--- src/rtl/sap_pkg.sv ---
// rtl/sap_pkg.sv - shared opcodes, T-state encoding and control-word layout for the SAP-1 sequencer
package sap_pkg;

   localparam logic [3:0] OP_LDA = 4'b0000;
   localparam logic [3:0] OP_ADD = 4'b0001;
   localparam logic [3:0] OP_SUB = 4'b0010;
   localparam logic [3:0] OP_OUT = 4'b1110;
   localparam logic [3:0] OP_HLT = 4'b1111;

   typedef enum logic [2:0] {
      S_IDLE = 3'd0,
      S_T1   = 3'd1,
      S_T2   = 3'd2,
      S_T3   = 3'd3,
      S_T4   = 3'd4,
      S_T5   = 3'd5,
      S_T6   = 3'd6,
      S_HALT = 3'd7
   } t_state_e;

   localparam int CW_W  = 12;
   localparam int CW_CP = 11;
   localparam int CW_EP = 10;
   localparam int CW_LM = 9;
   localparam int CW_CE = 8;
   localparam int CW_LI = 7;
   localparam int CW_EI = 6;
   localparam int CW_LA = 5;
   localparam int CW_EA = 4;
   localparam int CW_SU = 3;
   localparam int CW_EU = 2;
   localparam int CW_LB = 1;
   localparam int CW_LO = 0;

   typedef logic [CW_W-1:0] ctrl_word_t;

endpackage

--- src/rtl/sap_step_sync.sv ---
// rtl/sap_step_sync.sv - two-flop synchroniser and rising-edge pulse for the step button
module sap_step_sync (
   input  logic clock,
   input  logic reset,
   input  logic i_step,
   output logic o_step_pulse
);

   logic r_sync0;
   logic r_sync1;
   logic r_prev;

   always_ff @(posedge clock) begin
      if (reset) begin
         r_sync0 <= 1'b0;
         r_sync1 <= 1'b0;
         r_prev  <= 1'b0;
      end else begin
         r_sync0 <= i_step;
         r_sync1 <= r_sync0;
         r_prev  <= r_sync1;
      end
   end

   assign o_step_pulse = r_sync1 & ~r_prev;

endmodule

--- src/rtl/sap_microsequencer.sv ---
// rtl/sap_microsequencer.sv - SAP-1 ring-counter control sequencer with step mode and latched halt
module sap_microsequencer
   import sap_pkg::*;
#(
   parameter int FAST_RETIRE = 0,
   parameter int STEP_EN     = 1
) (
   input  logic       clock,
   input  logic       reset,
   input  logic       run,
   input  logic       step_mode,
   input  logic       step,
   input  logic [3:0] instruction,
   output logic       cp,
   output logic       ep,
   output logic       lm,
   output logic       ce,
   output logic       li,
   output logic       ei,
   output logic       la,
   output logic       ea,
   output logic       su,
   output logic       eu,
   output logic       lb,
   output logic       lo,
   output logic       hlt,
   output logic [2:0] t_state,
   output logic [7:0] instr_retired
);

   t_state_e   r_state;
   t_state_e   w_next;
   ctrl_word_t r_ctrl;
   ctrl_word_t w_ctrl;
   logic       r_hlt;
   logic       w_hlt;
   logic [7:0] r_retired;
   logic       w_step_pulse;
   logic       w_adv;
   logic       w_last;
   logic       w_retire;

   generate
      if (STEP_EN != 0) begin : g_step
         sap_step_sync u_step_sync (
            .clock        (clock),
            .reset        (reset),
            .i_step       (step),
            .o_step_pulse (w_step_pulse)
         );
      end else begin : g_no_step
         assign w_step_pulse = 1'b0;
      end
   endgenerate

   assign w_adv = (STEP_EN == 0) || !step_mode || w_step_pulse;

   // Final execute state of the current opcode; T6 always ends an instruction.
   always_comb begin
      w_last = (r_state == S_T6);
      if (FAST_RETIRE != 0) begin
         case (instruction)
            OP_LDA:         w_last = w_last || (r_state == S_T5);
            OP_ADD, OP_SUB: w_last = w_last;
            default:        w_last = w_last || (r_state == S_T4);
         endcase
      end
   end

   always_comb begin
      w_next   = r_state;
      w_retire = 1'b0;
      if (w_adv) begin
         case (r_state)
            S_IDLE: if (run) w_next = S_T1;
            S_T1:   w_next = S_T2;
            S_T2:   w_next = S_T3;
            S_T3:   w_next = S_T4;
            S_T4, S_T5, S_T6: begin
               if (r_state == S_T4 && instruction == OP_HLT) begin
                  w_next = S_HALT;
               end else if (w_last) begin
                  w_next   = run ? S_T1 : S_IDLE;
                  w_retire = 1'b1;
               end else begin
                  w_next = (r_state == S_T4) ? S_T5 : S_T6;
               end
            end
            S_HALT: w_next = S_HALT;
            default: w_next = S_IDLE;
         endcase
      end
   end

   // Decoding from the next state lets the registered word line up with t_state.
   always_comb begin
      w_ctrl = '0;
      w_hlt  = 1'b0;
      case (w_next)
         S_T1: begin
            w_ctrl[CW_EP] = 1'b1;
            w_ctrl[CW_LM] = 1'b1;
         end
         S_T2: w_ctrl[CW_CP] = 1'b1;
         S_T3: begin
            w_ctrl[CW_CE] = 1'b1;
            w_ctrl[CW_LI] = 1'b1;
         end
         S_T4: begin
            case (instruction)
               OP_LDA, OP_ADD, OP_SUB: begin
                  w_ctrl[CW_EI] = 1'b1;
                  w_ctrl[CW_LM] = 1'b1;
               end
               OP_OUT: begin
                  w_ctrl[CW_EA] = 1'b1;
                  w_ctrl[CW_LO] = 1'b1;
               end
               OP_HLT:  w_hlt = 1'b1;
               default: w_ctrl = '0;
            endcase
         end
         S_T5: begin
            case (instruction)
               OP_LDA: begin
                  w_ctrl[CW_CE] = 1'b1;
                  w_ctrl[CW_LA] = 1'b1;
               end
               OP_ADD, OP_SUB: begin
                  w_ctrl[CW_CE] = 1'b1;
                  w_ctrl[CW_LB] = 1'b1;
               end
               default: w_ctrl = '0;
            endcase
         end
         S_T6: begin
            if (instruction == OP_ADD || instruction == OP_SUB) begin
               w_ctrl[CW_EU] = 1'b1;
               w_ctrl[CW_LA] = 1'b1;
               w_ctrl[CW_SU] = (instruction == OP_SUB);
            end
         end
         S_HALT: w_hlt = 1'b1;
         default: w_ctrl = '0;
      endcase
   end

   always_ff @(posedge clock) begin
      if (reset) begin
         r_state   <= S_IDLE;
         r_ctrl    <= '0;
         r_hlt     <= 1'b0;
         r_retired <= 8'd0;
      end else begin
         r_state <= w_next;
         r_ctrl  <= w_ctrl;
         r_hlt   <= w_hlt;
         if (w_retire) r_retired <= r_retired + 8'd1;
      end
   end

   a_bus_onehot: assert property (@(posedge clock) disable iff (reset)
      $onehot0({r_ctrl[CW_EP], r_ctrl[CW_CE], r_ctrl[CW_EI], r_ctrl[CW_EA], r_ctrl[CW_EU]}));

   assign cp            = r_ctrl[CW_CP];
   assign ep            = r_ctrl[CW_EP];
   assign lm            = r_ctrl[CW_LM];
   assign ce            = r_ctrl[CW_CE];
   assign li            = r_ctrl[CW_LI];
   assign ei            = r_ctrl[CW_EI];
   assign la            = r_ctrl[CW_LA];
   assign ea            = r_ctrl[CW_EA];
   assign su            = r_ctrl[CW_SU];
   assign eu            = r_ctrl[CW_EU];
   assign lb            = r_ctrl[CW_LB];
   assign lo            = r_ctrl[CW_LO];
   assign hlt           = r_hlt;
   assign t_state       = r_state;
   assign instr_retired = r_retired;

endmodule

--- config.mk ---
export PLATFORM = asap7
export DESIGN_NAME = sap_microsequencer
export DESIGN_NICKNAME = d
export VERILOG_FILES = /design/src/rtl/sap_pkg.sv /design/src/rtl/sap_step_sync.sv /design/src/rtl/sap_microsequencer.sv
export SDC_FILE = /design/constraint.sdc
export NUM_CORES = 1
export LEC_CHECK = 0
export BUFFER_PORTS_ARGS = -buffer_cell BUFx2_ASAP7_75t_R
export CELL_PAD_IN_SITES_DETAIL_PLACEMENT = 1
export CELL_PAD_IN_SITES_GLOBAL_PLACEMENT = 2
export CORE_AREA = 1 1 8.1 10
export CORNER = WC
export CTS_BUF_LIST = BUFx4_ASAP7_75t_R BUFx8_ASAP7_75t_R BUFx16f_ASAP7_75t_R
export CTS_CLUSTER_SIZE = 14
export DETAILED_ROUTE_END_ITERATION = 8
export DIE_AREA = 0 0 9.1 11
export GPL_TIMING_DRIVEN = 0
export PLACE_DENSITY_LB_ADDON = 0.1
export SYNTH_ARGS = -nofsm -noshare
export SYNTH_HDL_FRONTEND = slang
export SYNTH_SLANG_ARGS = --single-unit
export TNS_END_PERCENT = 20
--- constraint.sdc ---
# times in ps, capacitances in fF
create_clock -name clock -period 430 [get_ports clock]
set_input_delay 0 -clock clock [delete_from_list [all_inputs] [get_ports clock]]
set_output_delay 0 -clock clock [all_outputs]
set_load 1 [all_outputs]
### Word level (Yosys, flattened, before mapping)

Index checks and enable logic that the tools add are counted.

| cells by class | value |
|---|---|
| add/subtract/negate cells | 1 |
| equality and inequality tests | 18 |
| multiplexer cells | 24 |
| bitwise operators | 5 |
| reductions and logical operators | 12 |

Operators with widths:

| kind | count |
|---|---|
| $eq A3 B3 Y1 const B | 8 |
| $pmux W3 S6 | 1 |
| $mux W1 | 13 |
| $eq A3 B2 Y1 const B | 4 |
| $mux W3 | 4 |
| $pmux W2 S2 | 3 |
| $reduce_or A3 Y1 | 3 |
| $add A8 B1 Y8 const B | 1 |
| $eq A4 B4 Y1 const B | 2 |
| $eq A3 B1 Y1 const B | 2 |
| $reduce_or A2 Y1 | 3 |
| $eq A4 B1 Y1 const B | 1 |
| $eq A4 B2 Y1 const B | 1 |
| $logic_not A4 Y1 | 1 |
| $not A1 Y1 | 4 |
| $pmux W1 S2 | 2 |
| $logic_not A3 Y1 | 1 |
| $logic_or A1 B1 Y1 | 2 |
| $mux W2 | 1 |
| $and A1 B1 Y1 | 1 |
| $logic_and A1 B1 Y1 | 1 |
| $logic_not A1 Y1 | 1 |

| storage, ports and cells | value |
|---|---|
| register bits | 27 |
| input port bits | 9 |
| output and inout bits | 24 |
| word-level logic and storage cells | 70 |

### Logic depth before layout (Yosys ltp)

Gate-level depths: netlist (run 1).

| logic depth | value |
|---|---|
| word-level depth | 9 |
| gate-level depth with buffers | 7 |
| gate-level depth less buffers | 6 |

### Cells and area by module

From an unflattened synthesis (run 1), not the netlist that was laid out.

| unflattened totals | value |
|---|---|
| cells, all modules | 149 |
| area, all modules | 19.012 sq um |

By module, submodules not included:

| module | instances | cells each | area each (sq um) |
|---|---|---|---|
| sap_microsequencer | 1 | 140 | 17.569 |
| sap_step_sync | 1 | 9 | 1.443 |

### Least setup slack after synthesis (run 1)

Ideal clock, no wire load.

| timing path | value |
|---|---|
| kind | reg2reg |
| from | reg r_state[2] (netlist: t_state[2]) |
| to | reg r_retired[7] (netlist: instr_retired[7]) |
| setup time | 27.6 ps |
| arrival time | 401.4 ps |
| data required time | 402.4 ps |
| setup slack | 1.0 ps |
| stages on the path, launching flop included | 7 |
| buffers on the path | 0 |
| period minus slack after synthesis | 429.0 ps |
| cells stage by stage | DFFHQNx1 NOR2x2 NAND2x2 OR5x2 OR5x1 XNOR2x1 AND2x4 |

| between the ends | value |
|---|---|
| longest elaborated chain between the ends | 5 |

Ends and longest elaborated chain:

| item | RTL line | text |
|---|---|---|
| start, declared | sap_microsequencer.sv:31 | `t_state_e r_state;` |
| start signal, assigned | sap_microsequencer.sv:155 | `r_state <= w_next;` |
| $eq A3 B3 Y1, on equally long branches | sap_microsequencer.sv:60, sap_microsequencer.sv:74, sap_microsequencer.sv:80 |  |
| $mux W1 / $logic_and A1 B1 Y1 (equally long branches) | sap_microsequencer.sv:82, sap_microsequencer.sv:80 |  |
| $mux W1 | sap_microsequencer.sv:80 | `if (r_state == S_T4 && instruction == OP_HLT) begin` |
| $mux W1 * | sap_microsequencer.sv:74 | `case (r_state)` |
| $mux W1 * | sap_microsequencer.sv:73 | `if (w_adv) begin` |
| end signal, assigned | sap_microsequencer.sv:158 | `if (w_retire) r_retired <= r_retired + 8'd1;` |
| end, declared | sap_microsequencer.sv:37 | `logic [7:0] r_retired;` |

Mark *: on every way between the ends. The rest lies on a longest branch, timed or not.
A chain may end at the register's enable or synchronous reset.

### Final worst setup path (run 1)

| timing path | value |
|---|---|
| from | reg g_step.u_step_sync.r_prev |
| to | reg r_retired[7] (netlist: instr_retired[7]) |

| between the ends | value |
|---|---|
| longest elaborated chain between the ends | 4 |

Ends and longest elaborated chain:

| item | RTL line | text |
|---|---|---|
| start, declared | sap_step_sync.sv:11 | `logic r_prev;` |
| start signal, assigned | sap_step_sync.sv:21 | `r_prev <= r_sync1;` |
| $not A1 Y1 | sap_step_sync.sv:25 | `assign o_step_pulse = r_sync1 & ~r_prev;` |
| $and A1 B1 Y1 | sap_step_sync.sv:25 |  |
| $logic_or A1 B1 Y1 | sap_microsequencer.sv:56 | `assign w_adv = (STEP_EN == 0) \|\| !step_mode \|\| w_step_pulse;` |
| $mux W1 | sap_microsequencer.sv:73 |  |

Every way passes these cells.

==> results of run 1 <==
## per-stage QoR
stage / instance area, sq um / hold WS [ps] / setup slack, ps
3_3_place_gp: 22.22 / 34.52 / -19.79
6_report: 24.68 / 2.090 / 10.62
3_5_place_dp: 22.22 / 34.40 / -17.68
4_1_cts: 24.19 / 0.4737 / -7.021
2_1_floorplan: 17.96 / -7.244 / 0.9986
5_1_grt: 24.68 / 5.457 / -0.03503
## placed cells by master (no fill, tap or decap), drive strengths merged
| cell type | synthesis | final |
|---|---|---|
| AOI211 | 4 | 4 |
| OR4 | 1 | 1 |
| OR2 | 3 | 3 |
| DFFHQN | 27 | 27 |
| AND2 | 15 | 15 |
| NAND3 | 1 | 1 |
| AND3 | 16 | 16 |
| OAI21 | 4 | 4 |
| OA211 | 4 | 4 |
| AND4 | 6 | 6 |
| NOR2 | 5 | 5 |
| XOR2 | 1 | 1 |
| XNOR2 | 2 | 2 |
| AO21 | 2 | 2 |
| OR3 | 4 | 4 |
| BUF | 2 | 63 |
| OR5 | 2 | 2 |
| INV | 29 | 30 |
| AND5 | 1 | 1 |
| OA21 | 4 | 4 |
| NAND2 | 7 | 7 |
## worst paths after layout
path	endpoint	slack, ps	depth (start not counted)
setup / recovery	instr_retired[7]	11	6
hold / removal	r_ctrl[3]	2	5
setup reg to reg	instr_retired[7]	11	6
hold reg to reg	g_step.u_step_sync.r_sync1	101	2
## kinds of logic (layout without fill, tap and decap cells)
kind of cell              count (synthesis)  in the layout
and+or+nand+nor                          61             61
buffers and inverters                    31             93
DFF                                      27             27
AOI/OAI and AO/OA                        18             18
xor gates and xnor gates                  3              3
## critical path, cell delays in order (launching register included)
cell and delay, ps:
DFFHQNx1 87, INVx2 22, OA21x2 52, OR5x2 97, OR5x1 88, XNOR2x1 25, AND2x4 30
## flip-flops by register name, summed over array words and instances, names as in the netlist
register / count
g_step.u_step_sync.r_prev: 1
g_step.u_step_sync.r_sync0: 1
r_ctrl: 12
instr_retired: 8
hlt: 1
t_state: 3
g_step.u_step_sync.r_sync1: 1
## metal layers
layer	share of wire (%)	up-vias	GRT usage (%)	wire (microns)
M7	0	-	0	0
M6	0	0	0	0
M5	5.4	0	2.301	19
M4	7.7	20	1.879	27
M3	47	42	8.714	164
M2	40	669	9.938	139
M1	-	581	-	-
## Yosys cell counts, drive strengths merged (2+ instances only)
| master | count |
|---|---|
| OAI21 | 4 |
| AOI211 | 4 |
| OA211 | 4 |
| OR2 | 3 |
| NAND2 | 7 |
| OR5 | 2 |
| OA21 | 4 |
| INV | 29 |
| XNOR2 | 2 |
| AND2 | 15 |
| BUF | 2 |
| NOR2 | 5 |
| AND4 | 6 |
| AND3 | 16 |
| OR3 | 4 |
| AO21 | 2 |
| DFFHQN | 27 |
## what timing repair did
item | 4_1_cts | 5_1_grt
resized for setup | 0 | 3
setup buffers | 4 | 5
hold endpoints to repair | 14 | 0
endpoints found under the setup margin | 6 | 7
hold buffers | 17 | 0
pin swaps | 1 | 5
## final cells by class
class                           count  area share (%)
Multi-Input combinational cell     82           35.20
Sequential cell                    27           31.90
Timing Repair Buffer               58           17.25
Tap cell                           66           7.797
Inverter                           29           5.257
Clock buffer                        3           1.240
Buffer                              2          0.8860
Clock inverter                      1          0.4725
## power breakdown
| group | switching (mW) | total, mW | internal, mW |
|---|---|---|---|
| Clock | 0.0191 | 0.0305 | 0.0114 |
| Combinational | 0.0122 | 0.0244 | 0.0120 |
| Sequential | 0.00121 | 0.0623 | 0.0610 |
| Total | 0.0325 | 0.117 | 0.0843 |
==> results.yml, run 1 <==
layout:
  multi_input_area_sq_um: 8.690
  nFillCells: 422
  post-route-util_pct: 39.16
  nNetsFinal: 212
  synthToLayoutAreaGrowth_pct: 37.42
  seqCellArea_sq_um: 7.873
  drive_gt1_share_pct: 49.01
  stdcell_count: 268
  antenna-diode-count: 0
timing:
  fin_skew_ps: 5.011
  period_needed_ps: 419.4
  finalCritPeriodShare_pct: 97.53
  tightest_slew_ps: 102.1
  hold_violations: 0
  finalSetupViolations: 0
  setup_tns_ps: 0
  slew_viol_final: 0
  relSlewSlack_pct: 68.08
  fmax_mhz: 2384
synthesis:
  ys_ff_latch: 27
  ys_seq_area_share_pct: 43.83
  synth_fp_nets: 149
  async_reset_ff_share_pct: 0
  synthSimpleGateAreaFrac_pct: 32.63
  ys_top_cells_by_area: "DFFHQNx1 (44%), AND3x1 (7.8%), INVx1 (6.6%), AND2x2 (6.3%), AOI211x1 (3.9%)"
  synth_top_area_share_pct: 43.83
  syn_inst: 140
  synth.avg_cell_area_sq_um: 0.1283
  yosysUniqueCellTypes: 28
  ys_warn_count: 1
  netlist_area_sq_um: 17.96
  synth_fa_ha_area_share_pct: 0
  yosysTopAreaCell: "DFFHQNx1"
  synth_xor_area_share_pct: 2.760
  synth_comb_area_leader: "simple AND/OR/NAND/NOR gates"
  synth_compound_area_share_pct: 12.34
  synth_flop_cell: "DFFHQNx1"
pwr:
  power.density_nw_per_um2: 4748
  p_leak_nw: 327.8
  p_total_mw: 0.1172
  ir_drop_uv: 1280
cts:
  htree_num_levels: 1
  cts.reportedPaths.clkPinSlew_ps: 45
  cts_tree: "built"
  cts_buffers: 3
  clk_latency_ps: 80
  root_buffer: "BUFx4"
  clock_path_buffers: 2
  clock_sinks: 27
global_route:
  grt_max_degree: 18
  grt_overflow: 0
  grt_pass1_wl_microns: 592
  track_usage_pct: 4.644
  first_global_vias: 1353
floorplan:
  ioPinCount: 33
  design.core.area_sq_um: 63.03
  initial_core_util_pct: 28.50
  die_w_microns: 9.100
  row_count: 33
  die_h_microns: 11
  die_area_sq_um: 100.1
route:
  wl_microns: 350
  drt-wirelength-per-cell_microns: 1.306
  drcViolationCount: 0
  dr.pass1.iters: 2
  vias: 1312
  drt_iter0_drc: 21
  ant_nets: 0
  viasPerCell: 4.896
setup_path:
  critPathCaptureType: "flop"
  startpoint: "g_step.u_step_sync.r_prev"
  worstPathMaxFanout: 6
  startpoint_type: "flop"
  worstPathRequired_ps: 493
  regToRegStartpoint: "g_step.u_step_sync.r_prev"
  critPathKind: "flop to flop"
  crit_arrival_ps: 483
min_path:
  min_from: "instruction[0]"
  hold_class: "primary input to flop"
job:
  maxCapViolations: 0
placed_design:
  io_buffer_count: 32
  dp.cells: 238
  dp_hpwl_microns: 264
  gp_congestion: 0.4928
outcome:
  status: "complete, no violations"
Power figures use the tool's default switching activity.
==> run 2: changes to the inputs <==
- HOLD_SLACK_MARGIN: default -> 5.0
==> run 2 against run 1 <==
Routed wire length up 1.4%; clock-buffer cell count unchanged; die area is the same; flip-flop and latch count unchanged; final cell count up 1.1%; critical path depth stayed put; highest routed layer unchanged; sequential share of layout area decreased by 0.28 points; largest cell class unchanged; power rose by 0.29%; worst setup slack better by 0.36 ps.
==> results.yml, run 2 (synthesized netlist as in run 1, its figures left out) <==
cts:
  cts_tree: "built"
  clock_path_buffers: 2
  cts_buffers: 3
  clock_sinks: 27
  root_buffer: "BUFx4"
  cts.reportedPaths.clkPinSlew_ps: 44
  htree_num_levels: 1
  clk_latency_ps: 80
timing:
  finalSetupViolations: 0
  finalCritPeriodShare_pct: 97.45
  setup_tns_ps: 0
  fmax_mhz: 2387
  tightest_slew_ps: 100.0
  fin_skew_ps: 5.134
  period_needed_ps: 419.0
  relSlewSlack_pct: 68.75
  slew_viol_final: 0
  hold_violations: 0
  rsz0062_at_grt: "no"
layout:
  drive_gt1_share_pct: 49.76
  antenna-diode-count: 0
  final_common_cell: "BUFx2"
  synthToLayoutAreaGrowth_pct: 38.63
  fin_area_sq_um: 24.90
  nNetsFinal: 215
  largest_reg_flops: 12
  final_cell_mix: "BUFx2 (60), INVx1 (27), DFFHQNx1 (27)"
  regMostFlops: "r_ctrl"
route:
  ant_nets: 0
  drt-wirelength-per-cell_microns: 1.310
  drt_iter0_drc: 15
  dr.pass1.iters: 3
  wl_m2_microns: 136
  wl_microns: 355
  vias: 1341
  wl_m4_microns: 29
  viasPerCell: 4.948
  wl_m3_microns: 174
  drcViolationCount: 0
global_route:
  grt_max_degree: 18
  grt_pass1_wl_microns: 596
  track_usage_pct: 4.680
  grt_overflow: 0
  first_global_vias: 1366
floorplan:
  initial_core_util_pct: 28.50
  die_area_sq_um: 100.1
  die_h_microns: 11
  design.core.area_sq_um: 63.03
  die_w_microns: 9.100
  row_count: 33
  ioPinCount: 33
pwr:
  p_leak_nw: 330.7
  p_total_mw: 0.1175
  ir_drop_uv: 1280
  power.density_nw_per_um2: 4720
setup_path:
  crit_arrival_ps: 482
  worstPathMaxFanout: 6
  worstPathRequired_ps: 493
  startpoint_type: "flop"
  critPathKind: "flop to flop"
  critPathCaptureType: "flop"
placed_design:
  gp_congestion: 0.4928
  dp_hpwl_microns: 264
  placed_area_sq_um: 22.22
  io_buffer_count: 32
min_path:
  hold_class: "primary input to flop"
outcome:
  status: "complete, no violations"
job:
  maxCapViolations: 0
==> run 2: cell types whose count changed in the layout (fill, tap and decap cells not counted), sizes merged <==
cell  delta
BUF      +3
==> run 2: cell type report <==
type | instances | area [sq um]
buffer | 2 | 0.2187
clock buffer | 3 | 0.3062
clock inverter | 1 | 0.1166
fill | 428 | 38.13
inverter | 29 | 1.298
multi-input combinational | 82 | 8.690
sequential | 27 | 7.873
tap | 66 | 1.925
timing repair buffer | 61 | 4.476
==> run 2: worst paths after layout <==
check                                   from  cells past startpoint                         end  slack (ps)
hold reg to reg   g_step.u_step_sync.r_sync0                      2  g_step.u_step_sync.r_sync1         102
hold / removal                         reset                      5   g_step.u_step_sync.r_prev           9
setup reg to reg   g_step.u_step_sync.r_prev                      6            instr_retired[7]          11
setup / recovery   g_step.u_step_sync.r_prev                      6            instr_retired[7]          11
==> run 2: timing repair <==
item | CTS | global route
hold buffers | 20 | 0
gates cloned | 0 | 0
pin swaps | 1 | 5
resized for setup | 0 | 3
setup buffers | 4 | 5
endpoints found under the hold margin | 14 | 0
endpoints found under the setup margin | 6 | 7
==> run 2: power breakdown <==
| part | leakage [nW] | switching (mW) | total, mW | internal (mW) |
|---|---|---|---|---|
| sequential | 69.3 | 0.00121 | 0.0623 | 0.0610 |
| clock | 7.07 | 0.0191 | 0.0305 | 0.0114 |
| combinational | 254 | 0.0123 | 0.0248 | 0.0122 |
| total | 331 | 0.0326 | 0.118 | 0.0846 |
==> run 2: through the flow <==
stage	hold slack [ps]	util, %	worst slack [ps]	cells
final	9.196	39.51	10.98	271
after global routing	8.694	39.51	0.07611	271
after CTS	6.672	38.72	-6.919	266
after detailed placement	34.40	35.25	-17.68	238
after global placement	34.52	35.25	-19.79	238
after floorplan	-7.244	-	0.9986	140
==> run 2: metal layers <==
metal  GRT usage [%]  part of all wire (%)
M2             9.592                    38
M3             9.240                    49
M4             1.964                   8.2
M5             2.092                   4.2
M6                 0                     0
M7                 0                     0
==> run 2: worst max-delay path, stage by stage, from the launching register on <==
cell and delay, ps:
DFFHQNx1 87, INVx2 22, OA21x2 52, OR5x2 97, OR5x1 88, XNOR2x1 25, AND2x4 30
